**src/rtl/div_mod_unit_if.sv**
```systemverilog
// rtl/div_mod_unit_if.sv - start/busy/done handshake bundle for div_mod_unit
interface div_mod_unit_if #(
  parameter int WIDTH = 32
);
  logic             start;
  logic             is_signed;
  logic [WIDTH-1:0] a_in;
  logic [WIDTH-1:0] b_in;
  logic [WIDTH-1:0] quotient;
  logic [WIDTH-1:0] remainder;
  logic             busy;
  logic             done;
  logic             div_zero;
  logic             overflow;

  modport master (
    output start, is_signed, a_in, b_in,
    input  quotient, remainder, busy, done, div_zero, overflow
  );

  modport slave (
    input  start, is_signed, a_in, b_in,
    output quotient, remainder, busy, done, div_zero, overflow
  );
endinterface

```
**src/rtl/div_mod_unit.sv**
```systemverilog
// rtl/div_mod_unit.sv - multi-cycle restoring divider producing quotient and remainder
module div_mod_unit #(
  parameter int WIDTH = 32
) (
  input logic           clock,
  input logic           reset,
  div_mod_unit_if.slave bus
);
  localparam int CW = $clog2(WIDTH + 1);
  localparam logic [WIDTH-1:0] MIN_VAL = {1'b1, {(WIDTH-1){1'b0}}};
  localparam logic [WIDTH-1:0] ONE_VAL = {{(WIDTH-1){1'b0}}, 1'b1};

  typedef enum logic [2:0] {IDLE, CHECK, RUN, FIX, DONE} state_t;
  state_t state, state_nxt;

  // Operation context captured at acceptance
  logic             sa, sb, bypass;
  logic [WIDTH-1:0] abs_a, abs_b, raw_a;
  logic [WIDTH-1:0] dvd;
  logic [WIDTH-1:0] q_work, p_work;
  logic [CW-1:0]    cnt;

  logic             sa_in, sb_in;
  logic [WIDTH-1:0] abs_a_in, abs_b_in;
  logic [CW-1:0]    len_in;

  // Sign bits, magnitudes and dividend bit length of the incoming operands
  always_comb begin
    sa_in    = bus.is_signed & bus.a_in[WIDTH-1];
    sb_in    = bus.is_signed & bus.b_in[WIDTH-1];
    abs_a_in = sa_in ? -bus.a_in : bus.a_in;
    abs_b_in = sb_in ? -bus.b_in : bus.b_in;
    len_in   = '0;
    for (int i = 0; i < WIDTH; i++) begin
      if (abs_a_in[i]) len_in = CW'(i + 1);
    end
  end

  logic fast_zero, fast_small;
  assign fast_zero  = (abs_b == '0);
  assign fast_small = (abs_a < abs_b);

  // One restoring step: shift in the next dividend bit and trial-subtract.
  // P stays below |b| between steps, so WIDTH bits hold it and p_shift[WIDTH]
  // can only be set when the trial subtraction is guaranteed to succeed.
  logic [WIDTH:0] p_shift, trial;
  assign p_shift = {p_work, dvd[WIDTH-1]};
  assign trial   = p_shift - {1'b0, abs_b};

  logic [WIDTH-1:0] q_fix, r_fix;
  logic             ovf_fix;

  // Sign correction of the magnitude result; divide-by-zero results pass through raw
  always_comb begin
    ovf_fix = sa & sb & (abs_a == MIN_VAL) & (abs_b == ONE_VAL);
    q_fix   = q_work;
    r_fix   = p_work;
    if (!bypass) begin
      if (ovf_fix) begin
        q_fix = MIN_VAL;
        r_fix = '0;
      end else begin
        if (sa ^ sb) q_fix = -q_work;
        if (sa)      r_fix = -p_work;
      end
    end
  end

  // State register
  always_ff @(posedge clock) begin
    if (!reset) state <= IDLE;
    else        state <= state_nxt;
  end

  // Next-state logic and handshake outputs
  always_comb begin
    state_nxt = state;
    bus.busy  = (state != IDLE);
    bus.done  = (state == DONE);
    case (state)
      IDLE:    if (bus.start) state_nxt = CHECK;
      CHECK:   state_nxt = (fast_zero || fast_small) ? FIX : RUN;
      RUN:     if (cnt == CW'(1)) state_nxt = FIX;
      FIX:     state_nxt = DONE;
      DONE:    state_nxt = IDLE;
      default: state_nxt = IDLE;
    endcase
  end

  // Datapath: operand capture, fast paths, iteration and result registers
  always_ff @(posedge clock) begin
    if (!reset) begin
      sa            <= 1'b0;
      sb            <= 1'b0;
      bypass        <= 1'b0;
      abs_a         <= '0;
      abs_b         <= '0;
      raw_a         <= '0;
      dvd           <= '0;
      q_work        <= '0;
      p_work        <= '0;
      cnt           <= '0;
      bus.quotient  <= '0;
      bus.remainder <= '0;
      bus.div_zero  <= 1'b0;
      bus.overflow  <= 1'b0;
    end else begin
      case (state)
        IDLE: begin
          if (bus.start) begin
            sa    <= sa_in;
            sb    <= sb_in;
            abs_a <= abs_a_in;
            abs_b <= abs_b_in;
            raw_a <= bus.a_in;
            cnt   <= len_in;
          end
        end
        CHECK: begin
          if (fast_zero) begin
            q_work <= '1;
            p_work <= raw_a;
            bypass <= 1'b1;
          end else if (fast_small) begin
            q_work <= '0;
            p_work <= abs_a;
            bypass <= 1'b0;
          end else begin
            q_work <= '0;
            p_work <= '0;
            bypass <= 1'b0;
            // Skip leading zeros: the top set bit of |a| enters first
            dvd    <= abs_a << (CW'(WIDTH) - cnt);
          end
        end
        RUN: begin
          p_work <= trial[WIDTH] ? p_shift[WIDTH-1:0] : trial[WIDTH-1:0];
          q_work <= {q_work[WIDTH-2:0], ~trial[WIDTH]};
          dvd    <= dvd << 1;
          cnt    <= cnt - 1'b1;
        end
        FIX: begin
          bus.quotient  <= q_fix;
          bus.remainder <= r_fix;
          bus.div_zero  <= bypass;
          bus.overflow  <= ovf_fix;
        end
        default: ;
      endcase
    end
  end
endmodule

```
**src/flat_wrapper.sv**
```systemverilog
// flat-port wrapper written by rule: the top's interface ports become plain ports
module div_mod_unit_flat 
#(
  parameter int WIDTH = 32
)
  (clock, reset, bus_start, bus_is_signed, bus_a_in, bus_b_in, bus_quotient, bus_remainder, bus_busy, bus_done, bus_div_zero, bus_overflow);
  div_mod_unit_if #(.WIDTH(WIDTH)) bus_i ();
  input logic clock;
  input logic reset;
  input wire logic [$bits(bus_i.start)-1:0] bus_start;
  input wire logic [$bits(bus_i.is_signed)-1:0] bus_is_signed;
  input wire logic [$bits(bus_i.a_in)-1:0] bus_a_in;
  input wire logic [$bits(bus_i.b_in)-1:0] bus_b_in;
  output wire logic [$bits(bus_i.quotient)-1:0] bus_quotient;
  output wire logic [$bits(bus_i.remainder)-1:0] bus_remainder;
  output wire logic [$bits(bus_i.busy)-1:0] bus_busy;
  output wire logic [$bits(bus_i.done)-1:0] bus_done;
  output wire logic [$bits(bus_i.div_zero)-1:0] bus_div_zero;
  output wire logic [$bits(bus_i.overflow)-1:0] bus_overflow;
  assign bus_i.start = bus_start;
  assign bus_i.is_signed = bus_is_signed;
  assign bus_i.a_in = bus_a_in;
  assign bus_i.b_in = bus_b_in;
  assign bus_quotient = bus_i.quotient;
  assign bus_remainder = bus_i.remainder;
  assign bus_busy = bus_i.busy;
  assign bus_done = bus_i.done;
  assign bus_div_zero = bus_i.div_zero;
  assign bus_overflow = bus_i.overflow;
  div_mod_unit #(.WIDTH(WIDTH)) u_core (.clock(clock), .reset(reset), .bus(bus_i));
endmodule
```
**config.mk**
```make
export PLATFORM = ihp-sg13g2
export DESIGN_NAME = div_mod_unit_flat
export DESIGN_NICKNAME = d
export VERILOG_FILES = /design/src/rtl/div_mod_unit_if.sv /design/src/rtl/div_mod_unit.sv /design/src/flat_wrapper.sv
export SDC_FILE = /design/constraint.sdc
export NUM_CORES = 1
export LEC_CHECK = 0
export BUFFER_PORTS_ARGS = -buffer_cell sg13g2_buf_4
export CAP_MARGIN = 10
export CORE_MARGIN = 35
export CORE_UTILIZATION = 57
export DETAILED_ROUTE_END_ITERATION = 12
export PLACE_DENSITY = 0.85
export SETUP_SLACK_MARGIN = 0.02
export SKIP_CTS_REPAIR_TIMING = 1
export SLEW_MARGIN = 20
export SYNTH_ARGS = -nofsm -noshare
export SYNTH_HDL_FRONTEND = slang
export SYNTH_SLANG_ARGS = --single-unit
```
**constraint.sdc**
```tcl
create_clock -name clock -period 2.35 [get_ports clock]
set_clock_uncertainty 0.1 [all_clocks]
set_input_delay 0.235 -clock clock [delete_from_list [all_inputs] [get_ports clock]]
set_output_delay 0.235 -clock clock [all_outputs]
set_load 0.01 [all_outputs]
```
==> metrics.md <==
| Metric | Value |
|---|---|
| Post-DP HPWL | 77100 um |
| CP Max Fanout | 7 |
| Hold Path Cell Cnt | 3 |
| Starting Density | approximately 58% |
| Post-synthesis simple-gate area fraction | roughly 27% |
| Pwr dens | about 530 nW/um2 |
| Least-Margin Pin Slew | roughly 0.57 ns |
| Total CTS buffers | 43 |
| CP Launch Type | register |
| Fin crit period | 2.25 ns |
| Worst-skew pair later-pin latency | around 0.31 ns |
| CP Capture Type | register |
| Clk slew on worst S/H paths | 0.03 ns |
| Worst Setup EP | u_core.p_work[0]$_SDFFE_PN0P_ |
| Vias | ~22000 |
| Metal4 Wirelength | between 9000 and 10000 um |
| Worst R2R Path Depth | 12 |
| GPL Wtd Cong | approximately 0.55 |
| Metal3 Use GR | around 17% |
| Routed Metal3 length | a little over 40000 um |
| Top cell type's share of synthesized area | a little over a third |
| Vias in the first global route | 20600 |
| Metal2 WL | 44800 um |
| Antenna cells | 0 |
| FF-to-FF setup slack | ~0.097 ns |
| Max-cap violations | 0 |
| Proportion of synthesized area in mux cells | under 10% |
| Synth area leaders | dfrbpq_1 35%, nor2_1 6.9%, buf_1 5.5% |
| Peak Freq | 444 MHz |
| TAP cells | 0 |
| Initial antenna violation count | 0 |
| Initial DRC Count | 2222 |
| Layout Nets | around 3300 |
| Crit path top cell by count | a221oi_1 |
| Cells after DPL | 3181 |
| TritonCTS clock tree | done |
| Die ar. | ~110000 um2 |
| Clock root buffer | buf_8 |
| Sequential element share of the synthesized area | a little over a third |
| Reg-to-reg critical path startpoint | u_core.p_work[3]$_SDFFE_PN0P_ |
| DR WL/cell | just under 30 um |
| Pins over their fanout limit | 0 |
| Metal4 Track Usage GR | less than 1% |
| Pre-CTS setup slack | -0.0761 ns |
| CP Data Arrival Time | 2.29 ns |
| Number of I/O pins | 136 |
| Gr ovfl total | 0 |
| Critical path cell sequence | nor2b_2 > nor3_1 > a221oi_1 > a221oi_1 > or4_1 > a21oi_2 > o21ai_1 > a21o_1 > nand3_1 > buf_4 > and4_1 > nor4_2 |
| Slowest CP cell | a221oi_1 |
| Top FF cell, synth | dfrbpq_1 |
| DIE HEIGHT | ~330 um |
| Final period util | between 90% and 100% |
| Final WS setup | just under 0.1 ns |
| XOR/XNOR Fraction of Synth Area | roughly 6.5% |
| Gr busiest metal | Metal2 |
| PortBufs | roughly 140 |
| Final Non-Filler Cells | approximately 3300 |
| Antenna Nets Post-Route | 0 |
| Area Growth Syn to Fin | 15.2% |
| Post-synth design cell area | around 38000 um2 |
| Mapped Avg Cell Area | approximately 14 um2 |
| Htree depth | 3 |
| Share of layout cells above drive strength 1 | roughly 9% |
| Die width | around 330 um |
| Worst Hold Class | input port to register |
| Crit-path max cell delay | around 0.23 ns |
| Max VDD drop | about 8.5 mV |
| Vias per cell | about 6.8 |
| Slew Viols, Final | 0 |
| Status | completed |
| Critical path origin | u_core.p_work[3]$_SDFFE_PN0P_ |
| Largest net degree at the start of global routing | 9 |
| Synth Register Bits | between 200 and 300 |
| Slew headroom | 77.2% |
| Synth warn | 1 |
| Critical path class | register to register |
| Main combinational cell family by area after synthesis | simple AND/OR/NAND/NOR gates |
| Final setup violation count | 0 |
| WL final | 96200 um |
| First-pass GRT wire length | approximately 140000 um |
| Core box area | ~65000 um2 |
| Leading area contributor after synthesis | dfrbpq_1 |
| Synth cell count leaders | 359 x nor2_1, 288 x buf_1, 269 x dfrbpq_1 |
| Metal2 usage | 27.3% |
| Compound-gate portion of the synthesized area | between 10% and 20% |
| Top-count cell post-synth | nor2_1 |
| Row count | 67 |
| Req. time, crit path | between 2 and 2.5 ns |
| Total track usage | around 11% |
| Drt pass-1 iters | 5 |
| Reg2reg end | u_core.p_work[0]$_SDFFE_PN0P_ |
| Max clock buf depth | 3 |
| Clk sinks | about 270 |
| Yosys cell types | 39 |
| Hold Violations, Final | 0 |
| Leak | ~1600 nW |
| DRC | 0 |
| Mapped Cells | 2790 |
-- metrics by stage --
stage / util (%) / hold slack, ns / power [mW] / TNS [ns] / cell area [um2]
after floorplan: - / 0.173 / 15.5 / 0 / 39900
after global placement: 63.3 / 0.181 / 17.7 / 0 / 41300
after detailed placement: 63.3 / 0.181 / 18.0 / -0.0761 / 41300
after CTS: 66.5 / 0.00341 / 22.3 / -0.132 / 43400
after global routing: 67.0 / 0.0132 / 24.0 / -0.0290 / 43700
final: 67.0 / 0.0307 / 23.0 / 0 / 43700
-- layer usage --
layer	part of all wire (%)	vias up
Metal5	0.55	-
Metal1	-	10400
Metal4	9.7	75
Metal2	47	10000
Metal3	43	1444
-- where the power goes --
part / total [mW] / switching (mW) / internal [mW]
Combinational: 10.7 / 6.36 / 4.35
Sequential: 8.06 / 0.707 / 7.35
Clock: 4.21 / 1.43 / 2.77
Total: 23.0 / 8.50 / 14.5
-- cells by family after synthesis --
kind of cell              Yosys count
and+or+nand+nor                  1200
AOI/OAI and AO/OA                 625
buffers and inverters             471
DFF                               269
xor gates and xnor gates          169
muxes                              55
other                               1
-- placed cells by master, fill, tap and decap left out, drive strengths merged, types with 126 or more instances in the layout --
cell type    n
nand2      262
nor3       138
dfrbpq     269
tiehi      269
xnor2      126
nor2       359
a21oi      202
buf        565
o21ai      202
-- worst min path at each step --
| stage | start | endpoint | slack (ns) |
|---|---|---|---|
| 5_1_grt | bus_a_in[1] | u_core.raw_a[1]$_SDFFE_PN0P_ | 0.01 |
| 6_report | bus_a_in[10] | u_core.raw_a[10]$_SDFFE_PN0P_ | 0.03 |
| 3_3_place_gp | u_core.bus.remainder[23]$_SDFFE_PN0P_ | u_core.bus.remainder[23]$_SDFFE_PN0P_ | 0.18 |
| 3_5_place_dp | u_core.bus.remainder[25]$_SDFFE_PN0P_ | u_core.bus.remainder[25]$_SDFFE_PN0P_ | 0.18 |
| 4_1_cts | bus_a_in[4] | u_core.raw_a[4]$_SDFFE_PN0P_ | 0.003 |
| 2_1_floorplan | u_core.dvd[12]$_SDFFE_PN0P_ | u_core.dvd[12]$_SDFFE_PN0P_ | 0.17 |
-- critical path: cells and delay by family (launching register included) --
family	cells	cell delay [ns]
buffers and inverters	1	0.14
flip-flops	1	0.21
AND/OR/NAND/NOR	6	0.86
AO/OA/AOI/OAI	5	0.80
-- cell type report --
| type | instances | area [um2] |
|---|---|---|
| Multi-Input combinational cell | 2049 | 21100 |
| Tie cell | 269 | 1950 |
| Fill cell | 3149 | 21500 |
| Sequential cell | 269 | 13200 |
| Inverter | 98 | 544 |
| Timing Repair Buffer | 515 | 4920 |
| Clock buffer | 50 | 2050 |
-- state kept, by name, indices dropped and copies added, names as in the netlist --
name	flops
u_core.abs_b	32
u_core.bus.quotient	32
u_core.bus.remainder	32
u_core.dvd	32
u_core.p_work	32
u_core.q_work	32
u_core.raw_a	32
u_core.abs_a	31
u_core.cnt	6
u_core.state	3
u_core.bus.div_zero	1
u_core.bus.overflow	1
u_core.bypass	1
u_core.sa	1
u_core.sb	1
Note: power is estimated with default switching activity, not from simulation.
